===== config.mk =====
export PLATFORM = ihp-sg13g2
export DESIGN_NAME = mips_multicycle_ctrl
export DESIGN_NICKNAME = d
export VERILOG_FILES = /design/src/rtl/mips_multicycle_ctrl.sv
export SDC_FILE = /design/constraint.sdc
export NUM_CORES = 1
export LEC_CHECK = 0
export ABC_AREA = 0
export BUFFER_PORTS_ARGS = -buffer_cell sg13g2_buf_2
export CORE_ASPECT_RATIO = 1.1
export CORE_MARGIN = 24
export CORE_UTILIZATION = 48
export CTS_CLUSTER_DIAMETER = 50
export CTS_CLUSTER_SIZE = 5
export DETAILED_ROUTE_END_ITERATION = 8
export MAX_ROUTING_LAYER = Metal4
export PLACE_DENSITY = 0.83
export SLEW_MARGIN = 25
export SYNTH_ARGS = -nofsm -noshare
export SYNTH_HDL_FRONTEND = slang
export SYNTH_SLANG_ARGS = --single-unit

===== constraint.sdc =====
create_clock -name clk -period 1.8 [get_ports clk]
set_input_delay 0.09 -clock clk [delete_from_list [all_inputs] [get_ports clk]]
set_output_delay 0.09 -clock clk [all_outputs]
set_load 0.005 [all_outputs]

===== src/rtl/mips_multicycle_ctrl.sv =====
// Multicycle MIPS control FSM: sequences fetch/decode/execute/memory/writeback over a
// shared ALU and memory datapath, with memory-ready timeout and a retired-instruction counter.
module mips_multicycle_ctrl #(
    parameter int unsigned WAIT_LIMIT = 15,
    parameter int unsigned CNT_W      = 16
) (
    input  logic             clk,
    input  logic             rst_n,
    input  logic [5:0]       opcode,
    input  logic [5:0]       funct,
    input  logic             zero,
    input  logic             mem_ready,
    output logic             iord,
    output logic             mem_rd,
    output logic             mem_wr,
    output logic             ir_we,
    output logic             pc_we,
    output logic [1:0]       pc_src,
    output logic             reg_dst,
    output logic             mem_to_reg,
    output logic             reg_we,
    output logic             alu_src_a,
    output logic [1:0]       alu_src_b,
    output logic [1:0]       alu_op,
    output logic             illegal,
    output logic             retire,
    output logic [CNT_W-1:0] instr_cnt,
    output logic [3:0]       state
);

    typedef enum logic [3:0] {
        FETCH     = 4'd0,
        DECODE    = 4'd1,
        MEM_ADDR  = 4'd2,
        MEM_READ  = 4'd3,
        MEM_WB    = 4'd4,
        MEM_WRITE = 4'd5,
        R_EXEC    = 4'd6,
        R_WB      = 4'd7,
        BRANCH    = 4'd8,
        JUMP      = 4'd9,
        I_EXEC    = 4'd10,
        I_WB      = 4'd11,
        TRAP      = 4'd12
    } state_t;

    localparam logic [5:0] OP_R    = 6'h00;
    localparam logic [5:0] OP_LW   = 6'h23;
    localparam logic [5:0] OP_SW   = 6'h2B;
    localparam logic [5:0] OP_BEQ  = 6'h04;
    localparam logic [5:0] OP_J    = 6'h02;
    localparam logic [5:0] OP_ADDI = 6'h08;

    // Counter only has to reach WAIT_LIMIT-1; the next idle cycle traps instead of counting.
    localparam int unsigned WAIT_W = (WAIT_LIMIT > 1) ? $clog2(WAIT_LIMIT) : 1;
    localparam logic [WAIT_W-1:0] WAIT_LAST = WAIT_W'(WAIT_LIMIT - 1);

    state_t            cur_state;
    state_t            nxt_state;
    logic [WAIT_W-1:0] wait_cnt;
    logic              timed_out;

    // funct is decoded by the ALU control block, not by this sequencer.
    logic unused_funct;
    assign unused_funct = ^funct;

    assign timed_out = (WAIT_LIMIT != 0) && !mem_ready && (wait_cnt == WAIT_LAST);
    assign state     = cur_state;

    always_ff @(posedge clk) begin
        if (!rst_n) begin
            cur_state <= FETCH;
            wait_cnt  <= '0;
            instr_cnt <= '0;
        end else begin
            cur_state <= nxt_state;
            if (nxt_state != cur_state)
                wait_cnt <= '0;
            else if (!mem_ready)
                wait_cnt <= wait_cnt + 1'b1;
            if (retire)
                instr_cnt <= instr_cnt + 1'b1;
        end
    end

    always_comb begin
        nxt_state  = cur_state;
        iord       = 1'b0;
        mem_rd     = 1'b0;
        mem_wr     = 1'b0;
        ir_we      = 1'b0;
        pc_we      = 1'b0;
        pc_src     = 2'd0;
        reg_dst    = 1'b0;
        mem_to_reg = 1'b0;
        reg_we     = 1'b0;
        alu_src_a  = 1'b0;
        alu_src_b  = 2'd0;
        alu_op     = 2'd0;
        illegal    = 1'b0;
        retire     = 1'b0;
        unique case (cur_state)
            FETCH: begin
                mem_rd    = 1'b1;
                alu_src_b = 2'd1;
                if (mem_ready) begin
                    ir_we     = 1'b1;
                    pc_we     = 1'b1;
                    nxt_state = DECODE;
                end else if (timed_out) begin
                    nxt_state = TRAP;
                end
            end
            DECODE: begin
                alu_src_b = 2'd3;
                case (opcode)
                    OP_LW, OP_SW: nxt_state = MEM_ADDR;
                    OP_R:         nxt_state = R_EXEC;
                    OP_BEQ:       nxt_state = BRANCH;
                    OP_J:         nxt_state = JUMP;
                    OP_ADDI:      nxt_state = I_EXEC;
                    default:      nxt_state = TRAP;
                endcase
            end
            MEM_ADDR: begin
                alu_src_a = 1'b1;
                alu_src_b = 2'd2;
                nxt_state = (opcode == OP_SW) ? MEM_WRITE : MEM_READ;
            end
            MEM_READ: begin
                mem_rd = 1'b1;
                iord   = 1'b1;
                if (mem_ready)
                    nxt_state = MEM_WB;
                else if (timed_out)
                    nxt_state = TRAP;
            end
            MEM_WB: begin
                reg_we     = 1'b1;
                mem_to_reg = 1'b1;
                retire     = 1'b1;
                nxt_state  = FETCH;
            end
            MEM_WRITE: begin
                mem_wr = 1'b1;
                iord   = 1'b1;
                if (mem_ready) begin
                    retire    = 1'b1;
                    nxt_state = FETCH;
                end else if (timed_out) begin
                    nxt_state = TRAP;
                end
            end
            R_EXEC: begin
                alu_src_a = 1'b1;
                alu_op    = 2'd2;
                nxt_state = R_WB;
            end
            R_WB: begin
                reg_we    = 1'b1;
                reg_dst   = 1'b1;
                retire    = 1'b1;
                nxt_state = FETCH;
            end
            BRANCH: begin
                alu_src_a = 1'b1;
                alu_op    = 2'd1;
                pc_src    = 2'd1;
                pc_we     = zero;
                retire    = 1'b1;
                nxt_state = FETCH;
            end
            JUMP: begin
                pc_src    = 2'd2;
                pc_we     = 1'b1;
                retire    = 1'b1;
                nxt_state = FETCH;
            end
            I_EXEC: begin
                alu_src_a = 1'b1;
                alu_src_b = 2'd2;
                nxt_state = I_WB;
            end
            I_WB: begin
                reg_we    = 1'b1;
                retire    = 1'b1;
                nxt_state = FETCH;
            end
            TRAP: begin
                illegal = 1'b1;
            end
            default: nxt_state = TRAP;
        endcase
    end

endmodule

==> impl_metrics.py, run 1 <==
metrics = {
    "yosys": {
        "syn_inst": 223,
        "synth_top_area_share_pct": 37.3,
        "synth_top_cells_by_area": "dfrbpq_1 (37%), a21oi_1 (5.5%), nor2_1 (5.3%)",
        "yosys.cell_types.count": 33,
        "synth_top_area_cell": "dfrbpq_1",
        "synth_ff_type": "dfrbpq_1",
        "synth_warnings": 1,
        "syn_area_per_cell_sq_um": 14.1,
        "synth_commonest_cells": "dfrbpq_1 (24), nor2_1 (23), a21oi_1 (19)",
        "synth.most_common_cell": "dfrbpq_1",
        "syn_area_sq_um": 3150,
        "synth-seq-area-share_pct": 37.3,
        "synth_seq_cells": 24,
    },
    "sta": {
        "setup_violations": 0,
        "slew_headroom_pct": 82.2,
        "worstMarginPinSlew_ns": 0.447,
        "drv_fanout": 0,
        "setup-tns-final_ns": 0,
        "fin_skew_ns": 0.00269,
        "slew_violations": 0,
        "hold_viol": 0,
        "setup_slack_ns": 0.371,
        "rsz0062_at_grt": "no",
        "max_freq_ghz": 0.700,
        "hold_slack_ns": 0.173,
        "fin_crit_sh_pct": 79.4,
        "period_needed_ns": 1.43,
    },
    "global_routing": {
        "grt_use_total_pct": 7.76,
        "antenna_found_initial": 0,
        "grt-ovfl-total": 0,
        "first_global_vias": 1733,
        "grt_max_degree": 9,
        "grt_pass1_wl_microns": 10600,
    },
    "cts": {
        "clkSinkCount": 24,
        "numCtsBuffers": 5,
        "tritoncts": "done",
        "holdBufCountCts": 0,
        "cts_setup_buffers": 0,
        "cts_resized": 0,
        "ctsLongestPathBuffers": 2,
        "cts_root_buffer": "buf_4",
        "path_clk_slew_ns": 0.05,
        "h-tree-depth": 2,
        "insertion_delay_ns": 0.19,
    },
    "drt": {
        "drt_iter0_drc": 92,
        "ant_nets": 0,
        "drt-metal2-wl_microns": 3330,
        "wl_metal4_microns": 262,
        "wl_metal3_microns": 3130,
        "route.detailed.drc": 0,
        "avgViaCountPerCell": 5.92,
        "first_pass_iters": 4,
        "wl_per_cell_microns": 22.6,
        "vias": 1763,
        "wirelength_microns": 6720,
    },
    "worst_setup_path": {
        "r2r_cells": 6,
        "crit_type": "flop to flop",
        "regToRegSetupSlack_ns": 0.37,
        "path_max_fanout": 8,
        "worstSetupStartpointType": "flop",
        "cp.arrival_ns": 1.50,
        "worstPathRequired_ns": 1.87,
        "timing.rr.start": "state[0]",
        "reg2reg_to": "instr_cnt[14]",
        "end_kind": "flop",
    },
    "floorplanning": {
        "initial_core_util_pct": 51.7,
        "die_area_sq_um": 16700,
        "rows": 21,
        "die_w_microns": 125,
        "tap_cells": 0,
        "io_pins": 53,
        "die_h_microns": 133,
        "coreArea_sq_um": 6100,
    },
    "placement": {
        "routabilityCongestion": 0.691,
        "port_buffers": 46,
        "dp_hpwl_microns": 5560,
        "place_ws_ns": 0.413,
    },
    "run": {
        "drv_cap": 0,
    },
    "min_path": {
        "hold_path_depth": 3,
        "hp-start": "rst_n",
        "holdPathEnd": "instr_cnt[2]",
        "hold_path_class": "primary input to flop",
    },
    "final_layout": {
        "nets": 316,
        "drive_above_1_share_pct": 19.5,
        "area_growth_pct": 20.0,
        "antenna_cells": 0,
        "n_fill_cell": 349,
    },
    "outcome": {
        "status": "complete, no violations",
    },
    "power_and_ir_drop": {
        "p_per_area_nw_per_um2": 290,
        "peakVddDrop_mv": 4.48,
        "p_leak_nw": 158,
    },
}
worst max-delay path: stages, from the launching register on:
cell and delay (ns):
dfrbpq_1 0.25, buf_1 0.15, nor2b_1 0.14, a21oi_1 0.10, o21ai_1 0.38, nor3_1 0.14
mux2_1 0.15
cells in the final DEF (no fill, tap or decap), drive strengths merged, types with 6 or more instances in the layout:
master	n
tiehi	24
inv	10
and2	10
nand2	14
mux2	6
dfrbpq	24
nor2	24
o21ai	16
buf	64
nand3	6
nand2b	6
and3	6
a21oi	19
nor3	18
report_power, final:
part           internal, mW  total (mW)  switching, mW
Clock                 0.102       0.211          0.109
Combinational        0.0602       0.145         0.0849
Sequential            0.733       0.741        0.00802
registers in the layout (all words and copies together), names as in the netlist:
name and cells:
state 4, wait_cnt 4, instr_cnt 16
how the worst max path moves through the flow:
stage	startpoint	endpoint	slack [ns]
2_1_floorplan	instr_cnt[3]	instr_cnt[13]	0.67
3_3_place_gp	state[0]	instr_cnt[14]	0.42
3_5_place_dp	state[0]	instr_cnt[14]	0.41
4_1_cts	state[3]	wait_cnt[3]	0.39
5_1_grt	state[0]	instr_cnt[14]	0.24
6_report	state[0]	instr_cnt[14]	0.37
cell type report:
type,count,area [sq um],area share (%)
multi-input cells,176,1790,47.3
flip-flops and latches,24,1180,31.1
repair buffers,59,515,13.6
tie cells,24,174,4.61
clock buffers,5,72.6,1.92
inverters,10,54.4,1.44
cells by family (layout without fill, tap and decap cells):
group           count (synthesis)  in the layout  synth area share, %
simple gates                  114            114                 34.2
compound gates                 46             46                 14.5
buf+inv                        22             74                 5.70
flops                          24             24                 37.3
xor+xnor                       10             10                 4.61
mux                             6              6                 3.46
other cells                     1             24                0.230
per-stage QoR:
stage / utilization, % / instance area [sq um] / total power, mW / instances
CTS: 62.0 / 3780 / 1.11 / 298
global placement: 60.8 / 3710 / 0.892 / 293
detailed placement: 60.8 / 3710 / 0.895 / 293
finish: 62.0 / 3780 / 1.10 / 298
global route: 62.0 / 3780 / 1.15 / 298
floorplan: - / 3320 / 0.839 / 246
metal layers:
layer / GRT usage, % / up-vias / part of all wire, %
Metal1: - / 929 / -
Metal5: - / - / 0
Metal4: 0 / 0 / 3.9
Metal2: 14.0 / 784 / 50
Metal3: 8.96 / 50 / 47
Note: power is estimated with default switching activity, not from simulation.
==> run 2, diff against run 1 <==
- ABC_AREA: 0 -> 1
- clock period: 1.8 -> 1.41 ns (I/O delays scaled with it)
==> run 2 against run 1 <==
Area after synthesis shrank 4.5%. Register-to-register slack worse by 0.30 ns. Critical path type is now flop to output port. Final cell count rose by 14%.
==> impl_metrics.py, run 2 <==
metrics = {
    "outcome": {
        "status": "complete, no violations",
    },
    "placement": {
        "place_area_sq_um": 3670,
        "dp_hpwl_microns": 5360,
        "routabilityCongestion": 0.708,
        "dp.cells": 313,
        "port_buffers": 46,
    },
    "global_routing": {
        "grt_pass1_wl_microns": 10500,
        "antenna_found_initial": 0,
        "grt_max_degree": 9,
        "first_global_vias": 1771,
        "grt-ovfl-total": 0,
        "grt_use_total_pct": 7.69,
    },
    "yosys": {
        "synth-seq-area-share_pct": 39.1,
        "synth_top_cells_by_area": "dfrbpq_1 (39%), nand2_1 (9.7%), nor2_1 (6.8%)",
        "syn_area_sq_um": 3010,
        "synth_top_area_share_pct": 39.1,
        "syn_inst": 232,
        "synth_warnings": 1,
        "synth_ff_type": "dfrbpq_1",
        "synth.most_common_cell": "nand2_1",
        "synth_seq_cells": 24,
        "synth_top_area_cell": "dfrbpq_1",
        "yosys.cell_types.count": 25,
        "synth_commonest_cells": "nand2_1 (40), nor2_1 (28), inv_1 (25)",
        "syn_area_per_cell_sq_um": 13.0,
    },
    "cts": {
        "path_clk_slew_ns": 0.05,
        "h-tree-depth": 2,
        "holdBufCountCts": 0,
        "insertion_delay_ns": 0.19,
        "numCtsBuffers": 5,
        "ctsLongestPathBuffers": 2,
        "cts_root_buffer": "buf_4",
        "tritoncts": "done",
        "clkSinkCount": 24,
    },
    "drt": {
        "drt_iter0_drc": 147,
        "first_pass_iters": 4,
        "wirelength_microns": 6950,
        "route.detailed.drc": 0,
        "wl_per_cell_microns": 20.4,
        "ant_nets": 0,
        "avgViaCountPerCell": 5.39,
        "vias": 1831,
    },
    "final_layout": {
        "design_area_sq_um": 4020,
        "multi_input_area_sq_um": 1620,
        "antenna_cells": 0,
        "n_fill_cell": 304,
        "largest-register": "instr_cnt",
        "nets": 358,
        "drive_above_1_share_pct": 27.6,
        "final_cell_mix": "buf_2 (51), nand2_1 (35), buf_1 (31)",
        "register_area_sq_um": 1180,
        "largest_reg_flops": 16,
        "final_cells": 340,
        "area_growth_pct": 33.6,
        "final_common_cell": "buf_2",
    },
    "sta": {
        "period_needed_ns": 1.38,
        "slew_violations": 0,
        "fin_skew_ns": 0.00531,
        "max_freq_ghz": 0.725,
        "slew_headroom_pct": 92.4,
        "setup-tns-final_ns": 0,
        "drv_fanout": 0,
        "hold_viol": 0,
        "setup_violations": 0,
        "worstMarginPinSlew_ns": 0.192,
        "fin_crit_sh_pct": 97.9,
    },
    "floorplanning": {
        "die_w_microns": 123,
        "initial_core_util_pct": 50.3,
        "io_pins": 53,
        "tap_cells": 0,
        "rows": 21,
        "die_h_microns": 131,
        "coreArea_sq_um": 5980,
        "die_area_sq_um": 16200,
    },
    "worst_setup_path": {
        "cp.arrival_ns": 1.31,
        "crit_type": "flop to output port",
        "crit_chain": "nor2_2 -> inv_2 -> nor2_1 -> inv_1 -> nor3_2 -> nor2_2 -> nand4_1 -> nand2_2 -> buf_8 -> buf_2",
        "critPathMostFrequentCell": "nor2_2",
        "slowest_stage": "dfrbpq_2",
        "end_kind": "output port",
        "max_stage_delay_ns": 0.22,
        "worstSetupStartpointType": "flop",
        "worstPathRequired_ns": 1.34,
        "path_max_fanout": 6,
    },
    "power_and_ir_drop": {
        "peakVddDrop_mv": 3.11,
        "switchingPower_mw": 0.318,
        "p_leak_nw": 145,
        "switching_share_pct": 20.9,
        "seq_power_share_pct": 63.1,
        "internal-power_mw": 1.21,
        "p_comb_share_pct": 18.6,
        "p_clk_share_pct": 18.3,
        "p_per_area_nw_per_um2": 380,
    },
    "run": {
        "drv_cap": 0,
    },
    "min_path": {
        "hold_path_class": "primary input to flop",
    },
}
run 2: changes by cell type after synthesis, moves of 8 or more:
cell,change
and2_1,-8
nand3_1,+16
nand2_1,+26
xnor2_1,+8
o21ai_1,-11
inv_1,+15
run 2: what timing repair did:
| action | 4_1_cts | 5_1_grt |
|---|---|---|
| pin swaps | 0 | 7 |
| resized for setup | 1 | 25 |
| setup endpoints to repair | 1 | 21 |
| setup buffers | 4 | 21 |
run 2: power groups by stage:
stage | combinational, mW | clock (mW) | sequential, mW
floorplan | 0.136 | 0 | 0.970
global placement | 0.223 | 0 | 0.972
detailed placement | 0.227 | 0 | 0.972
CTS | 0.235 | 0.285 | 0.960
global route | 0.317 | 0.310 | 0.963
finish | 0.284 | 0.279 | 0.962
run 2: through the flow:
stage / util (%) / total power, mW / hold WS (ns) / worst slack [ns]
after global placement: 61.3 / 1.19 / 0.277 / 0.0429
final: 67.2 / 1.53 / 0.0728 / 0.0301
after global routing: 67.2 / 1.59 / 0.0849 / -0.0865
after detailed placement: 61.3 / 1.20 / 0.286 / 0.0327
after floorplan: - / 1.11 / 0.161 / 0.226
after CTS: 63.0 / 1.48 / 0.0825 / 0.00673
run 2: per-layer routing:
layer | global-route usage [%] | share of wire, % | up-vias | routed length, microns
Metal5 | - | 0 | - | 0
Metal4 | 0 | 4.7 | 0 | 327
Metal3 | 9.02 | 43 | 52 | 2960
Metal2 | 13.6 | 53 | 817 | 3660
Metal1 | - | - | 962 | -
run 2: cells by family after synthesis:
logic type,share of synthesized area [%]
and+or+nand+nor,35.6
buffers and inverters,8.62
AOI/OAI and AO/OA,8.20
xor gates and xnor gates,8.20
other,0.241
DFF,39.1
run 2: worst paths after layout:
kind                startpoint            to  slack [ns]  depth (start not counted)
setup reg to reg      state[3]  instr_cnt[8]        0.07                         12
hold / removal           rst_n  instr_cnt[1]        0.07                          3
setup / recovery      state[3]        retire        0.03                         10
hold reg to reg   instr_cnt[8]  instr_cnt[8]        0.30                          2
run 2: area by class of cell:
class / instances / area share [%]
tie: 24 / 4.33
inverter: 30 / 4.33
sequential: 24 / 29.5
clock buffer: 5 / 1.81
multi-input combinational: 170 / 40.2
timing repair buffer: 87 / 19.8
run 2: critical path, delay by kind of cell, from the launching register on:
kind                   cells  cell delay (ns)
DFF                        1             0.22
and+or+nand+nor            6             0.57
buffers and inverters      4             0.31
==> run 3, diff against run 2 <==
- CORE_MARGIN: 24 -> 20
- GPL_TIMING_DRIVEN: not set -> 0
==> run 3 against run 2 <==
Core utilization grew 3.6 points. Setup slack lost 0.023 ns. Hold slack lost 0.0026 ns. Maximum frequency shrank 1.6%. Cell area grew 4.7%. Wire length grew 3.6%. Clock skew shrank 0.00065 ns. Via count shrank 0.82%. Register-to-register slack lost 0.06 ns. Die area shrank 12%. Largest power group unchanged.
==> impl_metrics.py, run 3 (same netlist as run 2, synthesis figures left out) <==
metrics = {
    "worst_setup_path": {
        "crit_type": "flop to flop",
        "crit_path_start": "state[2]",
        "slowest_stage": "nand4_1",
        "cp_top_family": "simple AND/OR/NAND/NOR gates",
        "timing.rr.start": "state[2]",
        "max_stage_delay_ns": 0.24,
        "worstPathRequired_ns": 1.48,
        "end_kind": "flop",
        "path_max_fanout": 8,
        "cp_num_buf_inv": 4,
        "crit_chain": "buf_8 -> buf_1 -> nand2_2 -> nor2_1 -> nor3_2 -> nand4_1 -> nand2_2 -> buf_8 -> buf_8 -> nand2_2 -> a21oi_2",
        "worstSetupStartpointType": "flop",
        "cp.arrival_ns": 1.47,
    },
    "final_layout": {
        "final_cell_mix": "buf_2 (47), buf_1 (28), nand2_1 (25)",
        "antenna_cells": 0,
        "area_growth_pct": 39.8,
        "post-route-util_pct": 70.8,
        "largest_reg_flops": 16,
        "final_common_cell": "buf_2",
        "largest-register": "instr_cnt",
        "design_area_sq_um": 4210,
        "drive_above_1_share_pct": 35.2,
        "nets": 356,
        "final_cells": 338,
    },
    "sta": {
        "slew_headroom_pct": 91.6,
        "hold_slack_ns": 0.0702,
        "fin_skew_ns": 0.00465,
        "max_freq_ghz": 0.713,
        "hold_viol": 0,
        "fin_crit_sh_pct": 99.5,
        "worstMarginPinSlew_ns": 0.211,
        "slew_violations": 0,
        "rsz0062_at_grt": "yes",
        "setup-tns-final_ns": 0,
        "period_needed_ns": 1.40,
        "drv_fanout": 0,
        "setup_slack_ns": 0.00726,
        "setup_violations": 0,
    },
    "cts": {
        "holdBufCountCts": 0,
        "path_clk_slew_ns": 0.05,
        "h-tree-depth": 2,
        "ctsLongestPathBuffers": 2,
        "clkSinkCount": 24,
        "tritoncts": "done",
        "numCtsBuffers": 5,
        "insertion_delay_ns": 0.19,
        "cts_root_buffer": "buf_4",
    },
    "placement": {
        "place_area_sq_um": 3640,
        "routabilityCongestion": 0.711,
        "place_ws_ns": -0.245,
        "port_buffers": 46,
        "dp.cells": 307,
        "dp_hpwl_microns": 5140,
    },
    "drt": {
        "vias": 1816,
        "ant_nets": 0,
        "wl_per_cell_microns": 21.3,
        "avgViaCountPerCell": 5.37,
        "drt_iter0_drc": 95,
        "first_pass_iters": 4,
        "route.detailed.drc": 0,
        "wirelength_microns": 7200,
    },
    "global_routing": {
        "grt-ovfl-total": 0,
        "grt_pass1_wl_microns": 10800,
        "antenna_found_initial": 0,
        "first_global_vias": 1773,
        "grt_max_degree": 9,
        "grt_use_total_pct": 9.29,
    },
    "power_and_ir_drop": {
        "peakVddDrop_mv": 4.42,
        "p_per_area_nw_per_um2": 377,
        "p_leak_nw": 139,
        "p_total_mw": 1.59,
    },
    "floorplanning": {
        "tap_cells": 0,
        "io_pins": 53,
        "rows": 21,
        "die_h_microns": 123,
        "coreArea_sq_um": 5940,
        "die_area_sq_um": 14200,
        "initial_core_util_pct": 50.6,
        "die_w_microns": 115,
    },
    "outcome": {
        "status": "complete, no violations",
    },
    "min_path": {
        "hp-start": "rst_n",
        "hold_path_class": "primary input to flop",
    },
    "run": {
        "drv_cap": 0,
    },
}
[run 3: area by class of cell]
cell class	instances	area, sq um
inverters	30	178
plain buffers	5	68.9
tie cells	24	174
fillers	271	1740
flip-flops and latches	24	1180
repair buffers	80	800
multi-input cells	170	1730
clock buffers	5	72.6
[run 3: final timing paths]
| path | to | slack [ns] | cells past startpoint |
|---|---|---|---|
| worst max-delay path | instr_cnt[11] | 0.007 | 11 |
| worst min-delay path | instr_cnt[8] | 0.07 | 3 |
| worst max register to register | instr_cnt[11] | 0.007 | 11 |
| worst min register to register | instr_cnt[1] | 0.31 | 2 |
[run 3: what timing repair did]
item,4_1_cts,5_1_grt
setup buffers,14,17
resized for setup,14,46
endpoints found under the hold margin,0,0
endpoints found under the setup margin,21,22
pin swaps,2,21
[run 3: routing by layer]
metal	vias up	wire [microns]	track usage, %	part of all wire (%)
Metal5	-	0	-	0
Metal4	0	445	0.332	6.2
Metal3	51	2810	9.44	39
Metal2	807	3950	18.1	55
Metal1	958	-	-	-
[run 3: power by group]
group / switching, mW / total, mW / internal [mW]
Clock: 0.145 / 0.276 / 0.131
Sequential: 0.0143 / 0.960 / 0.946
Combinational: 0.181 / 0.351 / 0.171
Total: 0.340 / 1.59 / 1.25
[run 3: worst reg2reg max path, stage delays in order (launching register included)]
cell	delay [ns]
dfrbpq_2	0.20
buf_8	0.08
buf_1	0.08
nand2_2	0.06
nor2_1	0.06
nor3_2	0.12
nand4_1	0.24
nand2_2	0.12
buf_8	0.11
buf_8	0.08
nand2_2	0.06
a21oi_2	0.07
